--- config.mk ---
export PLATFORM = ihp-sg13g2
export DESIGN_NAME = serial2tcp_loopback_fifo
export DESIGN_NICKNAME = d
export VERILOG_FILES = /design/src/rtl/serial2tcp_pkg.sv /design/src/rtl/serial2tcp_sync_fifo.sv /design/src/rtl/serial2tcp_loopback_fifo.sv
export SDC_FILE = /design/constraint.sdc
export NUM_CORES = 1
export LEC_CHECK = 0
export ABC_AREA = 1
export BUFFER_PORTS_ARGS = -buffer_cell sg13g2_buf_2
export CAP_MARGIN = 20
export CORE_MARGIN = 18
export CORE_UTILIZATION = 58
export DETAILED_ROUTE_END_ITERATION = 7
export PLACE_DENSITY = 0.76
export SYNTH_ARGS = -nofsm -noshare
export SYNTH_HDL_FRONTEND = slang
export SYNTH_SLANG_ARGS = --single-unit
--- constraint.sdc ---
create_clock -name sys_clk -period 3.5 [get_ports sys_clk]
set_clock_uncertainty 0.2 [all_clocks]
set_input_delay 0.7 -clock sys_clk [delete_from_list [all_inputs] [get_ports sys_clk]]
set_output_delay 0.7 -clock sys_clk [all_outputs]
set_load 0.02 [all_outputs]
--- src/rtl/serial2tcp_pkg.sv ---
`default_nettype none
// ============================================================================
//  Module      : serial2tcp_pkg
//  Description : Shared constants and types for the serial2tcp loopback path.
//  Revision    : 1.0 - initial release
// ============================================================================
package serial2tcp_pkg;

    // Stream width used by the serial2tcp bridge (byte stream).
    localparam int unsigned c_data_w = 8;

    // Default loopback FIFO capacity in bytes.
    localparam int unsigned c_depth = 16;

    // One byte on the stream.
    typedef logic [c_data_w-1:0] byte_t;

endpackage : serial2tcp_pkg
`default_nettype wire

--- src/rtl/serial2tcp_sync_fifo.sv ---
`default_nettype none
// ============================================================================
//  Module      : serial2tcp_sync_fifo
//  Description : Single-clock show-ahead FIFO. Pointers carry one extra wrap
//                bit so full and empty are distinguished without a counter.
//  Revision    : 1.0 - initial release
// ============================================================================
module serial2tcp_sync_fifo
    import serial2tcp_pkg::*;
#(
    parameter int unsigned DEPTH  = c_depth,
    parameter int unsigned DATA_W = c_data_w
) (
    input  logic              clk,
    input  logic              rst_n,
    input  logic              i_wr_en,
    input  logic [DATA_W-1:0] i_wr_data,
    input  logic              i_rd_en,
    output logic [DATA_W-1:0] o_rd_data,
    output logic              o_full,
    output logic              o_empty
);

    localparam int unsigned c_addr_w = $clog2(DEPTH);
    localparam logic [c_addr_w:0] c_ptr_one = {{c_addr_w{1'b0}}, 1'b1};

    logic [DATA_W-1:0] r_mem [DEPTH];
    logic [c_addr_w:0] r_wr_ptr;
    logic [c_addr_w:0] r_rd_ptr;

    logic              w_do_wr;
    logic              w_do_rd;

    // Callers are expected to qualify enables, but guard here as well so a
    // stray enable can never corrupt an occupied entry or underflow.
    assign w_do_wr = i_wr_en && !o_full;
    assign w_do_rd = i_rd_en && !o_empty;

    assign o_empty = (r_wr_ptr == r_rd_ptr);
    assign o_full  = (r_wr_ptr[c_addr_w] != r_rd_ptr[c_addr_w]) &&
                     (r_wr_ptr[c_addr_w-1:0] == r_rd_ptr[c_addr_w-1:0]);

    // Show-ahead: head entry is presented combinationally from storage.
    assign o_rd_data = r_mem[r_rd_ptr[c_addr_w-1:0]];

    // Storage write; contents need no reset since unoccupied entries are never shown.
    always_ff @(posedge clk) begin
        if (w_do_wr) begin
            r_mem[r_wr_ptr[c_addr_w-1:0]] <= i_wr_data;
        end
    end

    // Pointer advance on push/pop; both wrap naturally modulo 2*DEPTH.
    always_ff @(posedge clk or negedge rst_n) begin
        if (!rst_n) begin
            r_wr_ptr <= '0;
            r_rd_ptr <= '0;
        end else begin
            if (w_do_wr) begin
                r_wr_ptr <= r_wr_ptr + c_ptr_one;
            end
            if (w_do_rd) begin
                r_rd_ptr <= r_rd_ptr + c_ptr_one;
            end
        end
    end

endmodule : serial2tcp_sync_fifo
`default_nettype wire

--- src/rtl/serial2tcp_loopback_fifo.sv ---
`default_nettype none
// ============================================================================
//  Module      : serial2tcp_loopback_fifo
//  Description : Byte-stream loopback. Bytes accepted on the sink stream are
//                echoed on the source stream, in order, through an elastic
//                FIFO. Valid/ready on both sides, no same-cycle bypass.
//  Revision    : 1.0 - initial release
// ============================================================================
module serial2tcp_loopback_fifo
    import serial2tcp_pkg::*;
#(
    parameter int unsigned DEPTH  = c_depth,
    parameter int unsigned DATA_W = c_data_w
) (
    input  logic              sys_clk,
    input  logic              sys_rst_n,
    output logic              source_valid,
    input  logic              source_ready,
    output logic [DATA_W-1:0] source_data,
    input  logic              sink_valid,
    output logic              sink_ready,
    input  logic [DATA_W-1:0] sink_data
);

    logic              w_full;
    logic              w_empty;
    logic              w_push;
    logic              w_pop;
    logic [DATA_W-1:0] w_rd_data;

    // While reset is asserted the pointers are held clear, so the enables
    // need no reset term; out of reset they equal the two handshakes.
    assign w_push = sink_valid   && !w_full;
    assign w_pop  = source_ready && !w_empty;

    // Ready never looks at source_ready: no pass-through when full.
    assign sink_ready   = !w_full  && sys_rst_n;
    assign source_valid = !w_empty && sys_rst_n;

    // Drive zero whenever nothing valid is presented, including during reset,
    // so unoccupied storage never leaks onto the bus.
    assign source_data  = source_valid ? w_rd_data : '0;

    serial2tcp_sync_fifo #(
        .DEPTH  (DEPTH),
        .DATA_W (DATA_W)
    ) u_fifo (
        .clk       (sys_clk),
        .rst_n     (sys_rst_n),
        .i_wr_en   (w_push),
        .i_wr_data (sink_data),
        .i_rd_en   (w_pop),
        .o_rd_data (w_rd_data),
        .o_full    (w_full),
        .o_empty   (w_empty)
    );

endmodule : serial2tcp_loopback_fifo
`default_nettype wire

* After elaboration in Yosys (flattened, before gate mapping)
Memories as Yosys holds them, arrays and structs flattened.
Cells that the tools add are included.
** Word-level totals
- Bits in registers :: 10
- Bits in writable memories :: 128
- Memories :: 1
** Cells by class
- Add/subtract/negate cells :: 2
- Eq/ne operators :: 3
- Mux-type cells :: 3
- Reductions and logical operators :: 9
** Memory list
- u_fifo.r_mem :: words 16, bits a word 8, read ports 1, clocked after Yosys merged registers in 0, write ports 1, line serial2tcp_sync_fifo.sv:27 : logic [DATA_W-1:0] r_mem [DEPTH];
** Operator list (count)
- $add A5 B1 Y5 const B :: 2
- $mux W8 :: 1
- $logic_and A1 B1 Y1 :: 7
- $eq A5 B5 Y1 :: 1
- $eq A4 B4 Y1 :: 1
- $logic_not A1 Y1 :: 2
- $mux W1 :: 2
- $ne A1 B1 Y1 :: 1

* Depth between registers and ports, before layout
Gate-level depths: netlist of the first run.
- Word-level depth :: 7
- Depth in mapped cells :: 11
- Depth with buffers taken out :: 9

* Hierarchy
Synthesis of the first run repeated with hierarchy kept, for this count alone.
** Unflattened totals
- Cell total of the unflattened synthesis :: 908
- Area total of the unflattened synthesis :: 13465.9 sq um
** Modules (own cells, without submodules)
- serial2tcp_sync_fifo :: instances 1, cells each 894, area each 13338.9 sq um, sequential area each 6760.5 sq um
- serial2tcp_loopback_fifo :: instances 1, cells each 14, area each 127.0 sq um, sequential area each 0.0 sq um

* Least setup slack after synthesis of the first run
OpenSTA, ideal clock, no wires.
- Kind :: in2out
- From :: in sys_rst_n
- To :: out source_data[5]
- Arrival :: 1.211 ns
- Data required time :: 2.600 ns
- Setup slack :: 1.389 ns
- Stages on the path :: 4
- Buffers on the path :: 0
- Path through :: nand2_1 inv_1 nand2_1 a21oi_1
** Between the ends
- Longest elaborated chain between the ends :: 2
** Ends and longest elaborated chain
- start: declaration :: line serial2tcp_loopback_fifo.sv:16 : input logic sys_rst_n,
- $logic_and A1 B1 Y1 :: line serial2tcp_loopback_fifo.sv:38 : assign source_valid = !w_empty && sys_rst_n;
- named net source_valid :: line serial2tcp_loopback_fifo.sv:17 : output logic source_valid,
- $mux W8 :: line serial2tcp_loopback_fifo.sv:42 : assign source_data = source_valid ? w_rd_data : '0;
- end: declaration :: line serial2tcp_loopback_fifo.sv:19 : output logic [DATA_W-1:0] source_data,
The timed path passes the listed nets, and every way through them passes these cells.

* Worst setup path after layout of the first run
- From :: reg u_fifo.r_rd_ptr[0]
- To :: out source_data[7]
** Between the ends
- Longest elaborated chain between the ends :: 4
** Ends and longest elaborated chain
- start: declaration :: line serial2tcp_sync_fifo.sv:29 : logic [c_addr_w:0] r_rd_ptr;
- start signal: assignment :: line serial2tcp_sync_fifo.sv:63 : r_rd_ptr <= r_rd_ptr + c_ptr_one;
- parallel branches: the longest is 3 deep, another holds $mem_v2 Z16 W8
- $mux W8 (*) :: line serial2tcp_loopback_fifo.sv:42
Mark *: on every way between the ends.

==> results of run 1 <==
[per-layer routing]
layer   global-route usage, %  part of all wire, %
Metal4                   1.19                   10
Metal5                      0                 0.37
Metal2                   29.5                   50
Metal3                   16.1                   40
[logic make-up (layout without fill, tap and decap cells)]
family / count (synthesis) / in the layout / synth area share, %
xor gates and xnor gates: 10 / 10 / 1.15
DFF: 138 / 138 / 53.6
other: 1 / 128 / 0.0575
AOI/OAI and AO/OA: 131 / 131 / 9.63
and+or+nand+nor: 442 / 442 / 28.8
buffers and inverters: 94 / 180 / 6.81
[stage by stage]
step	setup WS (ns)	power, uW	utilization, %
after floorplan	1.39	4690	-
after global placement	1.08	5150	64.2
after detailed placement	1.05	5220	64.2
after CTS	0.621	7180	71.6
after global routing	0.468	7540	71.6
final	0.604	7210	71.6
[worst reg2reg max path: cells and delay by family (launching register included)]
family | cells | stage delay (ns)
XOR/XNOR | 1 | 0.13
buffers and inverters | 4 | 0.81
flip-flops | 1 | 0.20
AND/OR/NAND/NOR | 7 | 0.67
[registers in the layout (all words and copies together), names as in the netlist]
register         flops
u_fifo.r_wr_ptr      5
u_fifo.r_mem       128
u_fifo.r_rd_ptr      5
[cell usage in the layout, fill, tap and decap left out, drive strengths merged]
cell / netlist / routed
nand2b: 55 / 55
o21ai: 78 / 78
a22oi: 12 / 12
nor2b: 4 / 4
a221oi: 1 / 1
nor2: 10 / 10
nand3: 126 / 126
dfrbpq: 138 / 138
nor3: 12 / 12
tiehi: 1 / 128
a21oi: 40 / 40
buf: 65 / 141
xnor2: 10 / 10
nand2: 235 / 235
inv: 29 / 39
[cell type report]
cell class,instances,area (um^2)
inverter,29,160
timing repair buffer,92,706
clock inverter,10,54.4
clock buffer,49,1500
tie,128,929
sequential,138,6760
multi-input combinational,583,5000
fill,1004,5990
[worst paths after layout]
kind	slack [ns]	cells past startpoint	to
worst min register to register	0.09	2	u_fifo.r_mem[0][4]$_DFFE_PP_
worst min-delay path	0.09	2	u_fifo.r_mem[0][4]$_DFFE_PP_
worst max register to register	1.38	12	u_fifo.r_mem[8][6]$_DFFE_PP_
max in group asynchronous	2.45	2	u_fifo.r_rd_ptr[0]$_DFFE_PN0P_
worst max-delay path	0.60	10	source_data[7]
min in group asynchronous	0.35	1	u_fifo.r_wr_ptr[0]$_DFFE_PN0P_
[where the power goes]
group	switching [uW]	total (uW)	internal, uW
Clock	577	1940	1360
Combinational	1140	1790	648
Sequential	337	3480	3140
Total	2050	7210	5150
==> impl_metrics.env, run 1 <==
export IMPL_status="finished with violations"
export IMPL_violations="fanout limit"
export IMPL_stdcell_count=1029
export IMPL_maxSlewViolCount=0
export IMPL_dp_cells=970
export IMPL_cts_buffers=49
export IMPL_endpoint_kind="primary output"
export IMPL_post_route_period_util_pct=82.8
export IMPL_rows=38
export IMPL_worstPathMaxFanout=8
export IMPL_cts_root_buf="buf_8"
export IMPL_hold_path_class="reg -> reg"
export IMPL_power_per_cell_area_nw_per_um2=477
export IMPL_core_area_um2=21100
export IMPL_cts_sinks=138
export IMPL_synth_most_common_cell="nand2_1"
export IMPL_wl_metal4_um=2780
export IMPL_cts_tree="built"
export IMPL_critPathLaunch="u_fifo.r_rd_ptr[0]$_DFFE_PN0P_"
export IMPL_metal2_length_um=13700
export IMPL_peakVddDrop_mv=16.1
export IMPL_drt_first_iter_violations=629
export IMPL_viasPerCell=6.14
export IMPL_synth_area_top_cells="dfrbpq_1, nand2_1, nand3_1, o21ai_1, nand2b_1"
export IMPL_gr_total_overflow=0
export IMPL_syn2layout_area_growth_pct=19.7
export IMPL_synth_flop_cell="dfrbpq_1"
export IMPL_rsz0062_at_grt="false"
export IMPL_synth_top_cell_area_share_pct=53.6
export IMPL_slew_headroom_pct=84.7
export IMPL_first_pass_iters=5
export IMPL_ctsHoldBuffers=0
export IMPL_start_kind="flip-flop"
export IMPL_num_tap_cells=0
export IMPL_worst_pin_slew_ns=0.384
export IMPL_synthTopCellsByCount="nand2_1, dfrbpq_1, nand3_1"
export IMPL_grt_pass1_wl_um=42400
export IMPL_grt_max_degree=17
export IMPL_synth_cells=816
export IMPL_cp_top_family="buffers and inverters"
export IMPL_drc=0
export IMPL_first_global_vias=6163
export IMPL_dieWidth_um=184
export IMPL_leakagePower_uw=0.467
export IMPL_final_hold_violation_count=0
export IMPL_insertion_delay_ns=0.37
export IMPL_port_buffers=21
export IMPL_syn_avg_cell_area_um2=15.5
export IMPL_htreeDepth=5
export IMPL_clk_pin_slew_ns=0.02
export IMPL_period_minus_slack_ns=2.90
export IMPL_ys_seq_elements=138
export IMPL_dpl_hpwl_um=20800
export IMPL_design_area_um2=15100
export IMPL_die_area_um2=33700
export IMPL_cts_setup_buffers=0
export IMPL_setup_violations=0
export IMPL_cap_violations=0
export IMPL_grt_usage_pct=11.3
export IMPL_regToRegStartpoint="u_fifo.r_rd_ptr[2]$_DFFE_PN0P_"
export IMPL_cts_buffer_depth=3
export IMPL_drive_gt1_share_pct=8.65
export IMPL_synth_warnings=1
export IMPL_post_drt_wl_per_cell_um=26.7
export IMPL_path_cells="buf_1 -> buf_1 -> buf_1 -> buf_1 -> nand2b_1 -> nand3_1 -> nand3_1 -> a21oi_1 -> nor3_1 -> buf_2"
export IMPL_ios=22
export IMPL_seq_area_frac_synth_pct=53.6
export IMPL_crit_slowest_cell="dfrbpq_1"
export IMPL_fmax_mhz=345
export IMPL_cts_resized_gates=0
export IMPL_fin_tns_setup_ns=0
export IMPL_crit_buf_inv=5
export IMPL_layout_nets=1033
export IMPL_antenna_cells=0
export IMPL_antenna_found_initial=0
export IMPL_cp_arrival_ns=2.00
export IMPL_critPathRequiredTime_ns=2.60
export IMPL_vias=6323
export IMPL_wl_um=27500
export IMPL_yosysUniqueCellTypes=23
export IMPL_final_antenna_net_count=0
export IMPL_critical_path_class="reg -> out"
export IMPL_crit_top_cell="buf_1"
export IMPL_slowest_delay_ns=0.22
export IMPL_syn_cell_area_um2=12600
export IMPL_hold_slack_ns=0.0880
export IMPL_wl_metal3_um=10900
export IMPL_die_h_um=184
export IMPL_placed_cell_area_um2=13500
export IMPL_drv_fanout=1
export IMPL_synth_top_area_cell="dfrbpq_1"
export IMPL_hold_start="u_fifo.r_mem[0][4]$_DFFE_PP_"
export IMPL_gp_congestion=0.536
export IMPL_start_util_pct=59.8
(Power assumes the default switching activity.)
==> inputs of run 2 (changes only) <==
--- a/config.mk
+++ b/config.mk
@@ -9,7 +9,7 @@
 export BUFFER_PORTS_ARGS = -buffer_cell sg13g2_buf_2
 export CAP_MARGIN = 20
 export CORE_MARGIN = 18
-export CORE_UTILIZATION = 58
+export CORE_UTILIZATION = 55
 export DETAILED_ROUTE_END_ITERATION = 7
 export PLACE_DENSITY = 0.76
 export SYNTH_ARGS = -nofsm -noshare
==> constraint.sdc (replaced) <==
create_clock -name sys_clk -period 2.4 [get_ports sys_clk]
set_clock_uncertainty 0.2 [all_clocks]
set_input_delay 0.48 -clock sys_clk [delete_from_list [all_inputs] [get_ports sys_clk]]
set_output_delay 0.48 -clock sys_clk [all_outputs]
set_load 0.02 [all_outputs]
==> impl_metrics.env, run 2 (synthesis gave the netlist of run 1 again) <==
export IMPL_core_area_um2=22300
export IMPL_status="finished with violations"
export IMPL_period_minus_slack_ns=2.30
export IMPL_swShare_pct=28.5
export IMPL_regToRegStartpoint="u_fifo.r_rd_ptr[0]$_DFFE_PN0P_"
export IMPL_final_common_cell="nand2_1"
export IMPL_slew_headroom_pct=80.8
export IMPL_wl_metal4_um=1810
export IMPL_cts_buffer_depth=3
export IMPL_drt_first_iter_violations=486
export IMPL_cts_tree="built"
export IMPL_hold_depth=2
export IMPL_num_tap_cells=0
export IMPL_final_antenna_net_count=0
export IMPL_seqPwrFrac_pct=47.7
export IMPL_insertion_delay_ns=0.37
export IMPL_maxSlewViolCount=0
export IMPL_vias=6181
export IMPL_layout_nets=1042
export IMPL_gr_total_overflow=0
export IMPL_grt_usage_pct=10.5
export IMPL_design_area_um2=15200
export IMPL_metal2_length_um=14500
export IMPL_internal_power_uw=7570
export IMPL_largest_reg_flops=128
export IMPL_fmax_mhz=435
export IMPL_wl_metal3_um=11200
export IMPL_ios=22
export IMPL_worst_pin_slew_ns=0.480
export IMPL_placed_cell_area_um2=13600
export IMPL_violations="fanout limit"
export IMPL_start_kind="flip-flop"
export IMPL_gp_congestion=0.565
export IMPL_cap_violations=0
export IMPL_antenna_cells=0
export IMPL_drv_fanout=1
export IMPL_rrSetupSlack_ns=0.55
export IMPL_drive_gt1_share_pct=10.4
export IMPL_worstHoldEndpoint="u_fifo.r_mem[8][7]$_DFFE_PP_"
export IMPL_syn2layout_area_growth_pct=20.6
export IMPL_rsz0062_at_grt="false"
export IMPL_dr_max_layer_used="Metal5"
export IMPL_critical_path_class="reg -> out"
export IMPL_cp_arrival_ns=1.62
export IMPL_layout_common_cells="nand2_1, dfrbpq_1, tiehi"
export IMPL_antenna_found_initial=0
export IMPL_hold_path_class="reg -> reg"
export IMPL_wl_um=27600
export IMPL_p_sw_uw=3020
export IMPL_r2r_cells=10
export IMPL_final_hold_violation_count=0
export IMPL_cts_sinks=138
export IMPL_grt_pass1_wl_um=41700
export IMPL_p_comb_share_pct=25.5
export IMPL_fin_tns_setup_ns=0
export IMPL_clk_pin_slew_ns=0.03
export IMPL_endpoint_kind="primary output"
export IMPL_fill_cells=1090
export IMPL_clockPowerShare_pct=26.8
export IMPL_cts_root_buf="buf_8"
export IMPL_post_route_period_util_pct=95.9
export IMPL_htreeDepth=5
export IMPL_start_util_pct=56.6
export IMPL_leakagePower_uw=0.533
export IMPL_dieWidth_um=187
export IMPL_post_drt_wl_per_cell_um=26.6
export IMPL_power_per_cell_area_nw_per_um2=695
export IMPL_critPathRequiredTime_ns=1.72
export IMPL_dpl_hpwl_um=20900
export IMPL_port_buffers=21
export IMPL_die_area_um2=35200
export IMPL_reg2reg_to="u_fifo.r_mem[14][0]$_DFFE_PP_"
export IMPL_worstPathMaxFanout=8
export IMPL_grt_max_degree=17
export IMPL_viasPerCell=5.95
export IMPL_setup_violations=0
export IMPL_cts_buffers=49
export IMPL_peakVddDrop_mv=9.80
export IMPL_first_global_vias=6068
export IMPL_hold_start="u_fifo.r_mem[8][7]$_DFFE_PP_"
export IMPL_die_h_um=187
export IMPL_ctsHoldBuffers=0
export IMPL_first_pass_iters=5
export IMPL_rows=39
export IMPL_drc=0
run 2: changes by cell type in the layout (fill, tap and decap cells not counted), moves of 2 or more:
cell     previous run  this run
inv_2               1         4
buf_2              21        32
a21oi_1            40        38
inv_1              38        35
a21oi_2             0         2
buf_1              71        69
run 2: through the flow:
| stage | hold slack [ns] | power (uW) | std cells | worst slack, ns | utilization (%) |
|---|---|---|---|---|---|
| floorplan | 0.0635 | 6840 | 943 | 0.696 | - |
| global placement | 0.0731 | 7590 | 977 | 0.398 | 61.0 |
| detailed placement | 0.0777 | 7650 | 977 | 0.294 | 61.0 |
| CTS | 0.0852 | 10500 | 1036 | 0.00411 | 68.1 |
| global route | 0.0949 | 11100 | 1038 | 0.000917 | 68.3 |
| finish | 0.0846 | 10600 | 1038 | 0.0989 | 68.3 |
run 2: power by group through the flow:
| stage | combinational (uW) | sequential (uW) | clock [uW] |
|---|---|---|---|
| 6_report | 2700 | 5050 | 2840 |
| 5_1_grt | 2980 | 5130 | 2960 |
| 4_1_cts | 2610 | 5060 | 2840 |
| 3_5_place_dp | 2580 | 5070 | 0 |
| 3_3_place_gp | 2520 | 5070 | 0 |
| 2_1_floorplan | 2010 | 4840 | 0 |
run 2: area by class of cell:
| class | instances | area (um^2) | area share, % |
|---|---|---|---|
| sequential | 138 | 6760 | 44.4 |
| multi-input combinational | 583 | 5020 | 33.0 |
| clock buffer | 49 | 1500 | 9.88 |
| tie | 128 | 929 | 6.10 |
| timing repair buffer | 101 | 791 | 5.20 |
| inverter | 29 | 165 | 1.08 |
| clock inverter | 10 | 54.4 | 0.358 |
run 2: repair_timing:
item	CTS	global route
endpoints found under the hold margin	0	0
pin swaps	0	1
setup buffers	0	2
resized for setup	1	14
endpoints found under the setup margin	8	8
run 2: how the worst max path moves through the flow:
stage,start,end,slack [ns],cells after the start
after floorplan,u_fifo.r_wr_ptr[1]$_DFFE_PN0P_,source_data[5],0.70,9
after global placement,u_fifo.r_rd_ptr[1]$_DFFE_PN0P_,source_data[4],0.40,9
after detailed placement,u_fifo.r_rd_ptr[1]$_DFFE_PN0P_,source_data[3],0.29,9
after CTS,u_fifo.r_rd_ptr[0]$_DFFE_PN0P_,source_data[5],0.004,10
after global routing,u_fifo.r_rd_ptr[1]$_DFFE_PN0P_,source_data[3],0.0009,9
final,u_fifo.r_rd_ptr[1]$_DFFE_PN0P_,source_data[3],0.1,9
run 2: per-layer routing:
| layer | track usage, % | vias up |
|---|---|---|
| Metal1 | - | 3106 |
| Metal2 | 27.9 | 2830 |
| Metal3 | 15.5 | 238 |
| Metal4 | 0.239 | 7 |
| Metal5 | 0 | - |
run 2: worst max-delay path, cell delays in order, from the launching register on:
cell	delay, ns
dfrbpq_1	0.22
inv_1	0.14
nor2_2	0.09
buf_2	0.13
buf_1	0.17
nand2_1	0.09
nand3_1	0.06
a21oi_1	0.06
nor3_1	0.14
buf_2	0.14
==> inputs of run 3 (changes only) <==
--- a/config.mk
+++ b/config.mk
@@ -11,6 +11,7 @@
 export CORE_MARGIN = 18
 export CORE_UTILIZATION = 55
 export DETAILED_ROUTE_END_ITERATION = 7
+export GPL_TIMING_DRIVEN = 0
 export PLACE_DENSITY = 0.76
 export SYNTH_ARGS = -nofsm -noshare
 export SYNTH_HDL_FRONTEND = slang
==> impl_metrics.env, run 3 (synthesis gave the netlist of run 1 again) <==
export IMPL_worst_pin_slew_ns=0.317
export IMPL_hold_path_class="reg -> reg"
export IMPL_status="finished with violations"
export IMPL_swShare_pct=29.0
export IMPL_rows=39
export IMPL_final_antenna_net_count=0
export IMPL_clockPowerShare_pct=26.0
export IMPL_start_kind="flip-flop"
export IMPL_wl_um=30500
export IMPL_critPathRequiredTime_ns=1.72
export IMPL_layout_common_cells="nand2_1, dfrbpq_1, tiehi"
export IMPL_antenna_found_initial=0
export IMPL_seq_area_um2=6760
export IMPL_cts_buffers=49
export IMPL_insertion_delay_ns=0.37
export IMPL_hold_depth=2
export IMPL_power_per_cell_area_nw_per_um2=696
export IMPL_viasPerCell=6.04
export IMPL_rrSetupSlack_ns=0.42
export IMPL_endpoint_kind="primary output"
export IMPL_peakVddDrop_mv=26.2
export IMPL_cts_tree="built"
export IMPL_vias=6468
export IMPL_cts_root_buf="buf_8"
export IMPL_reg2reg_to="u_fifo.r_mem[15][1]$_DFFE_PP_"
export IMPL_clk_pin_slew_ns=0.03
export IMPL_leakagePower_uw=0.517
export IMPL_seqPwrFrac_pct=46.0
export IMPL_grt_max_degree=17
export IMPL_use_metal3_pct=16.7
export IMPL_largest_reg_flops=128
export IMPL_final_hold_violation_count=0
export IMPL_p_comb_share_pct=28.1
export IMPL_drive_gt1_share_pct=12.5
export IMPL_multiInputGateArea_um2=5040
export IMPL_cts_buffer_depth=3
export IMPL_drt_first_iter_violations=537
export IMPL_first_global_vias=6303
export IMPL_period_minus_slack_ns=2.35
export IMPL_final_common_cell="nand2_1"
export IMPL_regToRegStartpoint="u_fifo.r_wr_ptr[1]$_DFFE_PN0P_"
export IMPL_rsz0062_at_grt="true"
export IMPL_post_drt_wl_per_cell_um=28.5
export IMPL_maxSlewViolCount=0
export IMPL_fill_cells=1036
export IMPL_dieWidth_um=187
export IMPL_grt_usage_pct=11.6
export IMPL_worstHoldEndpoint="u_fifo.r_mem[8][4]$_DFFE_PP_"
export IMPL_power_uw=11000
export IMPL_port_buffers=13
export IMPL_die_area_um2=35200
export IMPL_core_area_um2=22300
export IMPL_placed_cell_area_um2=14100
export IMPL_hold_start="u_fifo.r_mem[8][4]$_DFFE_PP_"
export IMPL_post_place_ws_ns=0.206
export IMPL_r2r_cells=12
export IMPL_metal4_usage_pct=1.04
export IMPL_slew_headroom_pct=87.4
export IMPL_die_h_um=187
export IMPL_cap_violations=0
export IMPL_fmax_mhz=425
export IMPL_internal_power_uw=7780
export IMPL_htreeDepth=5
export IMPL_start_util_pct=56.6
export IMPL_grt_busiest_layer="Metal2"
export IMPL_post_route_period_util_pct=98.1
export IMPL_worstPathMaxFanout=8
export IMPL_first_pass_iters=4
export IMPL_drc=0
export IMPL_layout_nets=1075
export IMPL_drv_fanout=1
export IMPL_cts_sinks=138
export IMPL_use_metal2_pct=29.2
export IMPL_violations="fanout limit"
export IMPL_num_tap_cells=0
export IMPL_dpl_hpwl_um=22900
export IMPL_setup_ws_ns=0.0456
export IMPL_setup_violations=0
export IMPL_utilization_pct=70.6
export IMPL_ios=22
export IMPL_antenna_cells=0
export IMPL_critical_path_class="reg -> out"
export IMPL_hold_slack_ns=0.0861
export IMPL_cp_arrival_ns=1.67
export IMPL_gr_total_overflow=0
export IMPL_grt_pass1_wl_um=45400
export IMPL_gp_congestion=0.580
export IMPL_design_area_um2=15700
export IMPL_p_sw_uw=3170
export IMPL_syn2layout_area_growth_pct=24.7
[run 3: cell count changes in the layout (fill, tap and decap cells not counted), sizes merged]
cell / previous run / this run
buf: 150 / 183
[run 3: cell type report]
class	count	area share, %
plain buffers	65	4.47
clock buffers	49	9.56
tie cells	128	5.90
repair buffers	69	3.71
clock inverters	10	0.346
multi-input cells	583	32.0
inverters	29	1.01
flip-flops and latches	138	43.0
[run 3: critical path, cell delays in order, from the launching register on]
cell and delay [ns]:
dfrbpq_1 0.18, buf_8 0.09, inv_1 0.04, buf_2 0.10, buf_2 0.10, buf_4 0.09, nand2b_1 0.06, nand3_1 0.19
nand3_1 0.10, a21oi_1 0.10, nor3_1 0.12, buf_2 0.13
[run 3: routing by layer]
layer   share of wire (%)  wire (um)
Metal4                9.1       2790
Metal3                 40      12300
Metal2                 48      14800
Metal5                2.3        709
[run 3: power groups by stage]
| stage | clock (uW) | combinational [uW] | sequential [uW] |
|---|---|---|---|
| floorplan | 0 | 2010 | 4840 |
| global placement | 0 | 2690 | 5040 |
| detailed placement | 0 | 2880 | 5050 |
| CTS | 2850 | 2940 | 5040 |
| global route | 2960 | 3340 | 5110 |
| finish | 2850 | 3070 | 5030 |
[run 3: metrics by stage]
step | instances | setup TNS [ns]
6_report | 1071 | 0
3_5_place_dp | 1010 | 0
2_1_floorplan | 943 | 0
3_3_place_gp | 956 | 0
5_1_grt | 1071 | -0.0382
4_1_cts | 1070 | 0
[run 3: how the worst max path moves through the flow]
stage                                         startpoint        endpoint  slack, ns  cells past startpoint
after detailed placement                       sys_rst_n  source_data[5]       0.21                      7
after global routing      u_fifo.r_rd_ptr[0]$_DFFE_PN0P_  source_data[3]      -0.02                     11
after global placement                         sys_rst_n  source_data[5]       0.33                      6
after CTS                 u_fifo.r_rd_ptr[1]$_DFFE_PN0P_  source_data[4]      0.009                     10
after floorplan           u_fifo.r_wr_ptr[1]$_DFFE_PN0P_  source_data[5]       0.70                      9
final                     u_fifo.r_rd_ptr[0]$_DFFE_PN0P_  source_data[1]       0.05                     11
[run 3: what timing repair did]
action | CTS | global route
pin swaps | 0 | 5
hold buffers | 0 | 0
gates resized for setup | 8 | 22
setup buffers | 1 | 1
setup endpoints to repair | 8 | 8
